==> src/rtl/cs_rr_arbiter_if.sv <==
// -----------------------------------------------------------------------------
// cs_rr_arbiter_if
//   Request/grant bundle between the requesting side and the chip-select
//   round-robin arbiter.
//
//   Signals:
//     en          global enable (G1 high, G2A_n/G2B_n low equivalent)
//     req[7:0]    level requests, one per requester
//     grant_code  registered binary index of the granted requester (0 if none)
//     grant_valid high while a grant is active
//     y_n[7:0]    74x138-style active-low one-hot select lines
//     busy        high while a grant or the post-grant gap is in progress
//     timeout     one-cycle pulse when a grant is cut off at the hold limit
//
//   Modports:
//     master : the requesting side (drives en/req, observes the grant)
//     slave  : the arbiter itself
// -----------------------------------------------------------------------------
interface cs_rr_arbiter_if;
  logic       en;
  logic [7:0] req;
  logic [2:0] grant_code;
  logic       grant_valid;
  logic [7:0] y_n;
  logic       busy;
  logic       timeout;

  modport master (
    output en,
    output req,
    input  grant_code,
    input  grant_valid,
    input  y_n,
    input  busy,
    input  timeout
  );

  modport slave (
    input  en,
    input  req,
    output grant_code,
    output grant_valid,
    output y_n,
    output busy,
    output timeout
  );
endinterface : cs_rr_arbiter_if

==> src/rtl/cs_rr_arbiter.sv <==
// -----------------------------------------------------------------------------
// cs_rr_arbiter
//   Shares one 3-to-8 chip-select decode among 8 requesters using round-robin
//   arbitration. The winner's index is registered as grant_code and decoded to
//   an active-low one-hot y_n. Each grant lasts at most MAX_HOLD cycles and is
//   always followed by one GAP cycle and one IDLE cycle before the next grant.
//
//   Ports:
//     clk    system clock, rising edge
//     rst_n  asynchronous active-low reset
//     bus    cs_rr_arbiter_if.slave (en, req in; grant_code, grant_valid,
//            y_n, busy, timeout out -- all outputs registered)
//
//   Parameters:
//     MAX_HOLD  maximum consecutive GRANT cycles per grant (2..255)
//     CNT_W     hold counter width; 2**CNT_W must exceed MAX_HOLD
// -----------------------------------------------------------------------------
module cs_rr_arbiter #(
  parameter int unsigned MAX_HOLD = 16,
  parameter int unsigned CNT_W    = 8
) (
  input  logic              clk,
  input  logic              rst_n,
  cs_rr_arbiter_if.slave    bus
);

  typedef enum logic [1:0] {
    ST_IDLE  = 2'd0,
    ST_GRANT = 2'd1,
    ST_GAP   = 2'd2
  } state_e;

  // Counter value seen during the last permitted GRANT cycle.
  localparam logic [CNT_W-1:0] HOLD_LAST = CNT_W'(MAX_HOLD - 1);

  // ---------------------------------------------------------------------------
  // State and output registers
  // ---------------------------------------------------------------------------
  state_e           state_q,       state_d;
  logic [2:0]       last_q,        last_d;
  logic [CNT_W-1:0] hold_cnt_q,    hold_cnt_d;
  logic [2:0]       grant_code_q,  grant_code_d;
  logic             grant_valid_q, grant_valid_d;
  logic [7:0]       y_n_q,         y_n_d;
  logic             busy_q,        busy_d;
  logic             timeout_q,     timeout_d;

  // Round-robin winner search results.
  logic             win_found;
  logic [2:0]       win_idx;

  // ---------------------------------------------------------------------------
  // Winner search: first set request bit starting at (last+1) mod 8 and
  // wrapping, so the most recently served requester has the lowest priority.
  // ---------------------------------------------------------------------------
  always_comb begin
    // NOTE: every signal written here gets a default first, so no path can
    // leave it unassigned and infer a latch.
    win_found = 1'b0;
    win_idx   = 3'd0;
    for (int i = 1; i <= 8; i++) begin
      if (!win_found && bus.req[3'(int'(last_q) + i)]) begin
        win_found = 1'b1;
        win_idx   = 3'(int'(last_q) + i);
      end
    end
  end

  // ---------------------------------------------------------------------------
  // Next-state and next-output logic
  // ---------------------------------------------------------------------------
  always_comb begin
    state_d      = state_q;
    last_d       = last_q;
    hold_cnt_d   = hold_cnt_q;
    grant_code_d = grant_code_q;
    timeout_d    = 1'b0;

    unique case (state_q)
      ST_IDLE: begin
        // en low in the arbitration cycle suppresses the grant entirely.
        if (bus.en && win_found) begin
          state_d      = ST_GRANT;
          grant_code_d = win_idx;
          hold_cnt_d   = '0;
        end else begin
          grant_code_d = 3'd0;
        end
      end

      ST_GRANT: begin
        // A release (en low or request dropped) takes priority over the
        // hold limit, so a simultaneous drop never reports a timeout.
        if (!bus.en || !bus.req[grant_code_q]) begin
          state_d      = ST_GAP;
          last_d       = grant_code_q;
          grant_code_d = 3'd0;
        end else if (hold_cnt_q == HOLD_LAST) begin
          state_d      = ST_GAP;
          last_d       = grant_code_q;
          grant_code_d = 3'd0;
          timeout_d    = 1'b1;
        end else begin
          hold_cnt_d   = hold_cnt_q + 1'b1;
        end
      end

      ST_GAP: begin
        state_d      = ST_IDLE;
        grant_code_d = 3'd0;
      end

      default: begin
        state_d      = ST_IDLE;
        grant_code_d = 3'd0;
      end
    endcase

    // Outputs are a function of the state being entered, so they register
    // alongside it and nothing reaches the pins combinationally.
    grant_valid_d = (state_d == ST_GRANT);
    busy_d        = (state_d != ST_IDLE);
    y_n_d         = grant_valid_d ? ~(8'b1 << grant_code_d) : 8'hFF;
  end

  // ---------------------------------------------------------------------------
  // Registers. Asynchronous reset drops any active grant immediately.
  // last resets to 7 so requester 0 has first priority.
  // ---------------------------------------------------------------------------
  always_ff @(posedge clk or negedge rst_n) begin
    if (!rst_n) begin
      state_q       <= ST_IDLE;
      last_q        <= 3'd7;
      hold_cnt_q    <= '0;
      grant_code_q  <= 3'd0;
      grant_valid_q <= 1'b0;
      y_n_q         <= 8'hFF;
      busy_q        <= 1'b0;
      timeout_q     <= 1'b0;
    end else begin
      // NOTE: non-blocking assignments so every register samples the
      // pre-edge values, independent of statement order.
      state_q       <= state_d;
      last_q        <= last_d;
      hold_cnt_q    <= hold_cnt_d;
      grant_code_q  <= grant_code_d;
      grant_valid_q <= grant_valid_d;
      y_n_q         <= y_n_d;
      busy_q        <= busy_d;
      timeout_q     <= timeout_d;
    end
  end

  assign bus.grant_code  = grant_code_q;
  assign bus.grant_valid = grant_valid_q;
  assign bus.y_n         = y_n_q;
  assign bus.busy        = busy_q;
  assign bus.timeout     = timeout_q;

endmodule : cs_rr_arbiter

==> src/flat_wrapper.sv <==
// flat-port wrapper written by rule: the top's interface ports become plain ports
module cs_rr_arbiter_flat 
#(
  parameter int unsigned MAX_HOLD = 16,
  parameter int unsigned CNT_W    = 8
)
  (clk, rst_n, bus_en, bus_req, bus_grant_code, bus_grant_valid, bus_y_n, bus_busy, bus_timeout);
  cs_rr_arbiter_if bus_i ();
  input  logic clk;
  input  logic rst_n;
  input wire logic [$bits(bus_i.en)-1:0] bus_en;
  input wire logic [$bits(bus_i.req)-1:0] bus_req;
  output wire logic [$bits(bus_i.grant_code)-1:0] bus_grant_code;
  output wire logic [$bits(bus_i.grant_valid)-1:0] bus_grant_valid;
  output wire logic [$bits(bus_i.y_n)-1:0] bus_y_n;
  output wire logic [$bits(bus_i.busy)-1:0] bus_busy;
  output wire logic [$bits(bus_i.timeout)-1:0] bus_timeout;
  assign bus_i.en = bus_en;
  assign bus_i.req = bus_req;
  assign bus_grant_code = bus_i.grant_code;
  assign bus_grant_valid = bus_i.grant_valid;
  assign bus_y_n = bus_i.y_n;
  assign bus_busy = bus_i.busy;
  assign bus_timeout = bus_i.timeout;
  cs_rr_arbiter #(.MAX_HOLD(MAX_HOLD), .CNT_W(CNT_W)) u_core (.clk(clk), .rst_n(rst_n), .bus(bus_i));
endmodule
==> config.mk <==
export PLATFORM = ihp-sg13g2
export DESIGN_NAME = cs_rr_arbiter_flat
export DESIGN_NICKNAME = d
export VERILOG_FILES = /design/src/rtl/cs_rr_arbiter_if.sv /design/src/rtl/cs_rr_arbiter.sv /design/src/flat_wrapper.sv
export SDC_FILE = /design/constraint.sdc
export NUM_CORES = 1
export LEC_CHECK = 0
export ABC_AREA = 1
export BUFFER_PORTS_ARGS = -buffer_cell sg13g2_buf_2
export CORE_AREA = 20 20 119 122
export DETAILED_ROUTE_END_ITERATION = 12
export DIE_AREA = 0 0 139 142
export GPL_TIMING_DRIVEN = 0
export PLACE_DENSITY = 0.64
export SYNTH_ARGS = -nofsm -noshare
export SYNTH_HDL_FRONTEND = slang
export SYNTH_SLANG_ARGS = --single-unit
==> constraint.sdc <==
create_clock -name clk -period 3 [get_ports clk]
set_input_delay 0.3 -clock clk [delete_from_list [all_inputs] [get_ports clk]]
set_output_delay 0.3 -clock clk [all_outputs]
set_load 0.01 [all_outputs]
==> results.cfg, run 1 <==
[timing]
hold_viol = 0
rsz0062_at_grt = no
period_needed_ns = 2.41
fmax_ghz = 0.414
worst_pin_slew_ns = 0.284
setup_viol = 0
fin_skew_ns = 0.00419
final_max_slew_viol_count = 0
tns_ns = 0
min_period_over_period_pct = 80.4
relSlewSlack_pct = 88.7
drv_fanout = 0

[setup_path]
cp-start-kind = flop
critPathKind = flop to flop
cp_slowest_cell = dfrbpq_1
crit_arrival_ns = 2.47
cp-end-kind = flop
critPathRequiredTime_ns = 3.06
cp_num_buf_inv = 8
cp_top_family = simple AND/OR/NAND/NOR gates
critPathMaxStageDelay_ns = 0.20
critical_path.cell_chain = buf_8 -> buf_1 -> buf_4 -> buf_1 -> nor2_1 -> nor2_1 -> nand2_1 -> nand3_1 -> nand2_1 -> inv_1 -> nand3_1 -> nor3_2 -> nand3_1 -> nand2_2 -> nand2_2 -> buf_4 -> buf_1 -> inv_2 -> nor2_1 -> nor3_1
cp_max_fo = 8

[clocking]
cts_tree = built
cts_resized = 0
htree_levels = 2
clk_path_buf_depth = 2
cts.sink_count = 26
cts-buffers-inserted = 5
postCtsHoldBufs = 0
cts.clk_slew.worst_paths_ns = 0.05
cts_root_buffer = buf_4
clkLatencyLatePin_ns = 0.19
postCtsSetupRepairBufs = 0

[drt]
vias = 1781
drtPass1Iterations = 6
wl_per_cell_um = 19.5
remaining_drc_errors = 0
drt-initial-drc-count = 98
wl_um = 6250
via_per_inst = 5.57
ant_nets = 0

[floorplan]
coreArea_sq_mm = 0.00967
io_pins = 25
dieWidth_um = 139
die_area_sq_mm = 0.0197
rows = 26
initial_core_util_pct = 35.2
num_tap_cells = 0
die_h_um = 142

[global_route]
grt_pass1_vias = 1863
grt_pass1_wl_um = 10600
grt_max_degree = 9
grt_usage_pct = 4.59
antenna_found_initial = 0
gr-total-overflow = 0

[final_layout]
drive_gt1_share_pct = 16.9
diodes = 0
mostFrequentLayoutCells = 74 x nand2_1, 43 x inv_1, 26 x dfrbpq_1, 25 x nand3_1
nets = 331
syn2layout_area_growth_pct = 11.0
final_common_cell = nand2_1

[synthesis]
netlist_area_sq_mm = 0.00340
netlist.area_leader.share_pct = 37.4
ys_seq_area_share_pct = 37.4
avgSynthCellArea_sq_um = 12.2
ys_types = 26
post-synth-top-area-cell = dfrbpq_1
synth_seq_cells = 26
synth_cells = 279
synth.area.top_cells = dfrbpq_1 37%, nand2_1 16%, nand3_1 6.7%
ys_warn_count = 1
syn_nets = 290

[placed_design]
routabilityCongestion = 0.471
port_buffers = 24
post-dp-hpwl_um = 5260

[worst_hold_path]
hold_path_class = flop to flop

[run]
drv_cap = 0

[status]
status = complete, no violations
==> layout make-up <==
type / instances / area (sq um)
buffer: 7 / 131
inverter: 45 / 256
timing repair buffer: 34 / 290
clock buffer: 5 / 72.6
multi-input combinational: 201 / 1740
sequential: 26 / 1270
clock inverter: 2 / 10.9
fill: 638 / 5890
==> final timing paths <==
kind | startpoint | endpoint | slack [ns] | cells after the start
min in group asynchronous | rst_n | u_core.bus.grant_code[0]$_DFF_PN0_ | 0.45 | 2
max in group asynchronous | rst_n | u_core.bus.grant_code[2]$_DFF_PN0_ | 2.22 | 3
worst max-delay path | u_core.last_q[0]$_DFFE_PN1P_ | u_core.hold_cnt_q[5]$_DFFE_PN0P_ | 0.59 | 20
worst max register to register | u_core.last_q[0]$_DFFE_PN1P_ | u_core.hold_cnt_q[5]$_DFFE_PN0P_ | 0.59 | 20
worst min-delay path | u_core.hold_cnt_q[2]$_DFFE_PN0P_ | u_core.hold_cnt_q[2]$_DFFE_PN0P_ | 0.29 | 2
worst min register to register | u_core.hold_cnt_q[2]$_DFFE_PN0P_ | u_core.hold_cnt_q[2]$_DFFE_PN0P_ | 0.29 | 2
==> logic make-up (layout without fill, tap and decap cells) <==
| family | Yosys count | in the layout | synth area share (%) |
|---|---|---|---|
| XOR/XNOR | 6 | 6 | 2.56 |
| AO/OA/AOI/OAI | 29 | 29 | 8.37 |
| buffers and inverters | 52 | 93 | 11.4 |
| AND/OR/NAND/NOR | 166 | 166 | 40.3 |
| flip-flops | 26 | 26 | 37.4 |
==> synthesized netlist by cell type <==
cell type,n
buf_1,1
nand2b_1,6
inv_1,41
and3_1,2
dfrbpq_1,26
buf_4,2
inv_4,1
nor2b_1,3
nand4_1,1
a21oi_1,15
a221oi_1,2
nand2_1,74
xnor2_1,4
o21ai_1,8
nor3_2,1
a22oi_1,3
a21oi_2,1
nand2_2,11
nand3_1,25
buf_8,4
nor2_1,24
inv_2,3
nor3_1,16
xor2_1,2
nand3b_1,1
nor2_2,2
==> state kept, by name, indices dropped and copies added (netlist names) <==
signal and count:
u_core.bus.busy 1, u_core.state_q 2, u_core.bus.y_n 8, u_core.bus.grant_code 3, u_core.hold_cnt_q 8, u_core.bus.timeout 1
u_core.last_q 3
==> metrics by stage <==
step / util [%] / area [sq um] / cells / setup slack (ns) / hold slack (ns)
6_report: 39.1 / 3780 / 320 / 0.587 / 0.290
5_1_grt: 39.1 / 3780 / 320 / 0.320 / 0.301
4_1_cts: 39.1 / 3780 / 320 / 0.571 / 0.292
3_5_place_dp: 38.2 / 3690 / 313 / 0.594 / 0.278
3_3_place_gp: 37.4 / 3620 / 303 / 1.11 / 0.277
2_1_floorplan: - / 3400 / 279 / 1.45 / 0.265
==> layer usage <==
| layer | up-vias | routed length (um) | track usage (%) |
|---|---|---|---|
| Metal5 | - | 0 | 0 |
| Metal4 | 0 | 47 | 0 |
| Metal3 | 16 | 2280 | 6.15 |
| Metal2 | 781 | 3920 | 13.2 |
| Metal1 | 984 | - | - |
==> worst register-to-register path: stages (launching register included) <==
cell	delay, ns
dfrbpq_1	0.20
buf_8	0.08
buf_1	0.19
buf_4	0.17
buf_1	0.16
nor2_1	0.07
nor2_1	0.08
nand2_1	0.08
nand3_1	0.07
nand2_1	0.11
inv_1	0.05
nand3_1	0.11
nor3_2	0.13
nand3_1	0.17
nand2_2	0.11
nand2_2	0.06
buf_4	0.08
buf_1	0.14
inv_2	0.06
nor2_1	0.05
nor3_1	0.10
Power of run 1 is left out: the tool's default activity adds up to more than one toggle a clock period on the data nets, which glitch-free logic cannot reach.
==> run 2: changes to the inputs <==
clock period = 2.32 ns   (was 3 ns; I/O delays follow)
==> run 2 against run 1 <==
- die area stayed put
- register-to-register slack worse by 0.36 ns
- critical path depth stayed put
- cell area is 1.7% higher
- routed wire length is 1.2% higher
- non-clock buffer count is 6 higher
- first-iteration DRC count is 14% higher
- highest routed layer is now Metal5
==> results.cfg, run 2 (synthesized netlist as in run 1, its figures left out) <==
[floorplan]
die_area_sq_mm = 0.0197
num_tap_cells = 0
rows = 26
die_h_um = 142
io_pins = 25
initial_core_util_pct = 35.2
dieWidth_um = 139
coreArea_sq_mm = 0.00967

[setup_path]
cp-end-kind = flop
critPathKind = flop to flop
crit_arrival_ns = 2.15
cp-start-kind = flop
cp_max_fo = 8
critPathRequiredTime_ns = 2.38

[global_route]
grt_usage_pct = 4.60
grt_pass1_wl_um = 10600
grt_pass1_vias = 1858
antenna_found_initial = 0
grt_max_degree = 9
gr-total-overflow = 0

[drt]
drtPass1Iterations = 4
remaining_drc_errors = 0
drt-initial-drc-count = 112
vias = 1813
ant_nets = 0
wl_per_cell_um = 19.4
via_per_inst = 5.56
wl_um = 6330

[clocking]
cts-buffers-inserted = 5
cts_root_buffer = buf_4
cts_tree = built
clkLatencyLatePin_ns = 0.19
htree_levels = 2
cts.sink_count = 26
cts.clk_slew.worst_paths_ns = 0.05
clk_path_buf_depth = 2

[timing]
period_needed_ns = 2.09
layout_setup_ws_ns = 0.228
final_max_slew_viol_count = 0
fmax_ghz = 0.478
worst_pin_slew_ns = 0.271
setup_viol = 0
drv_fanout = 0
relSlewSlack_pct = 89.2
min_period_over_period_pct = 90.2
hold_viol = 0
tns_ns = 0
fin_skew_ns = 0.00351
rsz0062_at_grt = no

[placed_design]
placed_area_sq_mm = 0.00369
port_buffers = 24
routabilityCongestion = 0.471
post-dp-hpwl_um = 5260
post-place-ws_ns = -0.0861

[run]
drv_cap = 0

[final_layout]
postLayoutCoreUtil_pct = 39.7
final_common_cell = nand2_1
syn2layout_area_growth_pct = 12.8
nets = 337
diodes = 0
fin_area_sq_mm = 0.00384
mostFrequentLayoutCells = 72 x nand2_1, 43 x inv_1, 27 x buf_2, 26 x dfrbpq_1, 25 x nand3_1
drive_gt1_share_pct = 18.4

[worst_hold_path]
hold_path_class = flop to flop

[status]
status = complete, no violations
run 2: layout make-up:
class	instances	area, sq um
timing repair buffer	40	347
fill	634	5830
buffer	7	131
sequential	26	1270
clock inverter	2	10.9
inverter	45	256
clock buffer	5	72.6
multi-input combinational	201	1750
run 2: repair_timing:
item / 4_1_cts / 5_1_grt
setup buffers: 1 / 5
resized for setup: 1 / 6
cloned: 0 / 0
setup endpoints to repair: 6 / 16
hold buffers: 0 / 0
pin swaps: 1 / 2
run 2: final timing paths:
path                                                  start                                  to  slack (ns)  cells after the start
max                            u_core.last_q[0]$_DFFE_PN1P_    u_core.hold_cnt_q[5]$_DFFE_PN0P_        0.23                     20
min                        u_core.hold_cnt_q[2]$_DFFE_PN0P_    u_core.hold_cnt_q[2]$_DFFE_PN0P_        0.29                      2
max reg2reg                    u_core.last_q[0]$_DFFE_PN1P_    u_core.hold_cnt_q[5]$_DFFE_PN0P_        0.23                     20
min reg2reg                u_core.hold_cnt_q[2]$_DFFE_PN0P_    u_core.hold_cnt_q[2]$_DFFE_PN0P_        0.29                      2
max in group asynchronous                             rst_n  u_core.bus.grant_code[2]$_DFF_PN0_        1.61                      3
min in group asynchronous                             rst_n  u_core.bus.grant_code[0]$_DFF_PN0_        0.39                      2
run 2: through the flow:
| step | std cells | hold slack [ns] |
|---|---|---|
| 6_report | 326 | 0.290 |
| 5_1_grt | 326 | 0.301 |
| 4_1_cts | 321 | 0.292 |
| 3_5_place_dp | 313 | 0.278 |
| 3_3_place_gp | 303 | 0.277 |
| 2_1_floorplan | 279 | 0.265 |
run 2: routing by layer:
metal | vias up | wire (um) | part of all wire (%) | GRT usage [%]
Metal1 | 999 | - | - | -
Metal3 | 22 | 2260 | 36 | 6.13
Metal2 | 790 | 3970 | 63 | 13.3
Metal4 | 2 | 67 | 1.1 | 0
Metal5 | - | 20 | 0.32 | 0
run 2: worst max-delay path, cell delays in order, from the launching register on:
cell and delay (ns):
dfrbpq_1 0.20, buf_8 0.08, buf_4 0.11, inv_4 0.04, buf_8 0.07, buf_2 0.11
nand2_1 0.06, nand3_1 0.07, nand2_1 0.07, nor2_1 0.06, nor2_1 0.14, nand3_1 0.15
nor3_2 0.13, nand3_1 0.14, nand2_2 0.08, nand2_2 0.06, buf_4 0.08, buf_2 0.11
inv_2 0.04, nor2_1 0.05, nor3_1 0.10
Power of run 2 is left out for the same reason.
==> run 3: changes to the inputs <==
ABC_AREA = unset   (was 1)
CORE_AREA = 20 20 125 128   (was 20 20 119 122)
DIE_AREA = 0 0 145 148   (was 0 0 139 142)
PLACE_DENSITY = 0.63   (was 0.64)
==> run 3 against run 2 <==
- sequential share of layout area fell by 3.6 points
- core utilization is 0.67 points higher
- cell area increased by 12%
- global-route usage grew 0.19 points
- critical path type unchanged
- largest cell class unchanged
==> results.cfg, run 3 <==
[drt]
via_per_inst = 6.37
wl_metal4_um = 330
drt-metal2-wl_um = 4030
wl_per_cell_um = 26.4
wl_metal3_um = 3240
drtPass1Iterations = 4
ant_nets = 0
remaining_drc_errors = 0
wl_um = 7630
vias = 1841
drt-initial-drc-count = 142

[final_layout]
mostFrequentLayoutCells = 27 x buf_2, 26 x dfrbpq_1, 23 x buf_1, 20 x nor2_1, 20 x inv_1
fin_cells = 289
final_common_cell = buf_2
drive_gt1_share_pct = 18.7
diodes = 0
nets = 300
num-fill-cells = 687
syn2layout_area_growth_pct = 12.0

[floorplan]
dieWidth_um = 145
coreArea_sq_mm = 0.0107
die_area_sq_mm = 0.0215
num_tap_cells = 0
rows = 27
die_h_um = 148
io_pins = 25
initial_core_util_pct = 36.1

[global_route]
grt_pass1_vias = 1814
antenna_found_initial = 0
grt_usage_pct = 4.79
grt_max_degree = 9
gr-total-overflow = 0
grt_pass1_wl_um = 11900

[worst_hold_path]
whs_path_depth = 3
hold_path_class = primary input to flop
min_from = bus_en
min_to = u_core.bus.timeout$_DFF_PN0_

[synthesis]
synth_cells = 236
avgSynthCellArea_sq_um = 16.3
post-synth-top-area-cell = dfrbpq_1
synth_common_cells = 26 x dfrbpq_1, 20 x nor2_1, 18 x inv_1
synth.area.top_cells = dfrbpq_1 33%, mux4_1 9.9%, mux2_1 5.2%
ys_seq_area_share_pct = 33.1
yosysMostFrequentCell = dfrbpq_1
synth_seq_cells = 26
netlist_area_sq_mm = 0.00385
syn_nets = 247
netlist.area_leader.share_pct = 33.1
ys_warn_count = 1
synthFlopType = dfrbpq_1
ys_types = 35

[placed_design]
post-place-ws_ns = -0.0329
routabilityCongestion = 0.516
dp_cells = 279
post-dp-hpwl_um = 6190
port_buffers = 22

[timing]
layout_setup_ws_ns = 0.145
setup_viol = 0
period_needed_ns = 2.18
hold_viol = 0
final_max_slew_viol_count = 0
fin_skew_ns = 0.00527
min_period_over_period_pct = 93.8
fmax_ghz = 0.460
worst_pin_slew_ns = 0.289
drv_fanout = 0
rsz0062_at_grt = no
relSlewSlack_pct = 88.5

[setup_path]
cp-end-kind = flop
cp_top_family = buffers and inverters
crit_arrival_ns = 2.22
ff2ff_path_depth = 13
critical_path.cell_chain = buf_16 -> buf_16 -> buf_2 -> mux4_1 -> nor4_2 -> nor2b_1 -> a21oi_2 -> buf_2 -> nor2_1 -> a221oi_1 -> buf_4 -> buf_1 -> nor4_1
critPathRequiredTime_ns = 2.37
reg2reg_to = u_core.bus.y_n[0]$_DFF_PN1_
critPathKind = flop to flop
cp_slowest_cell = mux4_1
cp_max_fo = 8
critPathMaxStageDelay_ns = 0.33
r2r_slack_ns = 0.14
cp-start-kind = flop
r2r_start = u_core.last_q[1]$_DFFE_PN1P_
cp_num_buf_inv = 6

[clocking]
clk_path_buf_depth = 2
cts-buffers-inserted = 5
cts.clk_slew.worst_paths_ns = 0.05
cts_tree = built
htree_levels = 2
postCtsHoldBufs = 0
clkLatencyLatePin_ns = 0.19
cts_root_buffer = buf_4
cts.sink_count = 26

[run]
drv_cap = 0

[status]
status = complete, no violations

[power]
p_leak_nw = 417
power_density_mw_per_mm2 = 569
vdd_drop_max_mv = 7.67
==> run 3: cell types whose count changed in the layout (fill, tap and decap cells not counted), sizes merged, moves of 12 or more <==
| cell | delta |
|---|---|
| nand2 | -70 |
| buf | +14 |
| inv | -25 |
| mux2 | +16 |
| nand3 | -12 |
==> run 3: per-layer routing <==
| metal | part of all wire (%) | track usage, % |
|---|---|---|
| Metal2 | 53 | 12.6 |
| Metal5 | 0.29 | 0 |
| Metal4 | 4.3 | 0 |
| Metal3 | 42 | 7.30 |
==> run 3: repair_timing <==
| item | in CTS | in global routing |
|---|---|---|
| resized for setup | 1 | 2 |
| setup buffers | 0 | 3 |
| endpoints found under the setup margin | 3 | 7 |
==> run 3: where the power goes <==
group | internal [mW] | switching [mW]
clock network | 0.0823 | 0.0914
logic | 0.770 | 0.723
registers | 0.748 | 0.0398
total | 1.60 | 0.854
==> run 3: worst min-delay path, cell delays in order <==
cell     delay (ns)
buf_2          0.07
nand2_1        0.05
nor3_1         0.04
==> run 3: how the worst max path moves through the flow <==
stage / slack (ns) / start / cells past startpoint / end
4_1_cts: 0.007 / u_core.last_q[1]$_DFFE_PN1P_ / 13 / u_core.bus.y_n[0]$_DFF_PN1_
2_1_floorplan: 0.66 / u_core.last_q[1]$_DFFE_PN1P_ / 10 / u_core.bus.y_n[2]$_DFF_PN1_
3_5_place_dp: -0.03 / u_core.last_q[1]$_DFFE_PN1P_ / 14 / u_core.bus.y_n[0]$_DFF_PN1_
5_1_grt: 0.02 / u_core.last_q[1]$_DFFE_PN1P_ / 14 / u_core.bus.y_n[0]$_DFF_PN1_
6_report: 0.14 / u_core.last_q[1]$_DFFE_PN1P_ / 13 / u_core.bus.y_n[0]$_DFF_PN1_
3_3_place_gp: 0.46 / u_core.last_q[1]$_DFFE_PN1P_ / 11 / u_core.bus.y_n[0]$_DFF_PN1_
==> run 3: logic make-up after synthesis <==
group | after synthesis | share of synthesized area (%)
compound gates | 34 | 9.66
xor+xnor | 8 | 3.02
buf+inv | 35 | 10.7
flops | 26 | 33.1
mux | 26 | 17.7
simple gates | 107 | 25.9
==> run 3: layout make-up <==
type,instances,area (sq um),share of cell area (%)
Clock buffer,5,72.6,1.68
Clock inverter,2,10.9,0.252
Timing Repair Buffer,46,379,8.79
Inverter,20,112,2.61
Sequential cell,26,1270,29.5
Buffer,15,299,6.94
Multi-Input combinational cell,175,2160,50.2
==> run 3: per-stage QoR <==
stage	util, %	power [mW]	hold WS (ns)	TNS, ns	cell area, sq um
floorplan	-	1.93	0.308	0	3850
global placement	37.9	2.19	0.322	0	4050
detailed placement	39.3	2.26	0.333	-0.0409	4200
CTS	40.1	2.43	0.232	0	4290
global route	40.4	2.59	0.236	0	4310
finish	40.4	2.45	0.236	0	4310
No activity file was read; power rests on OpenSTA's default activity.
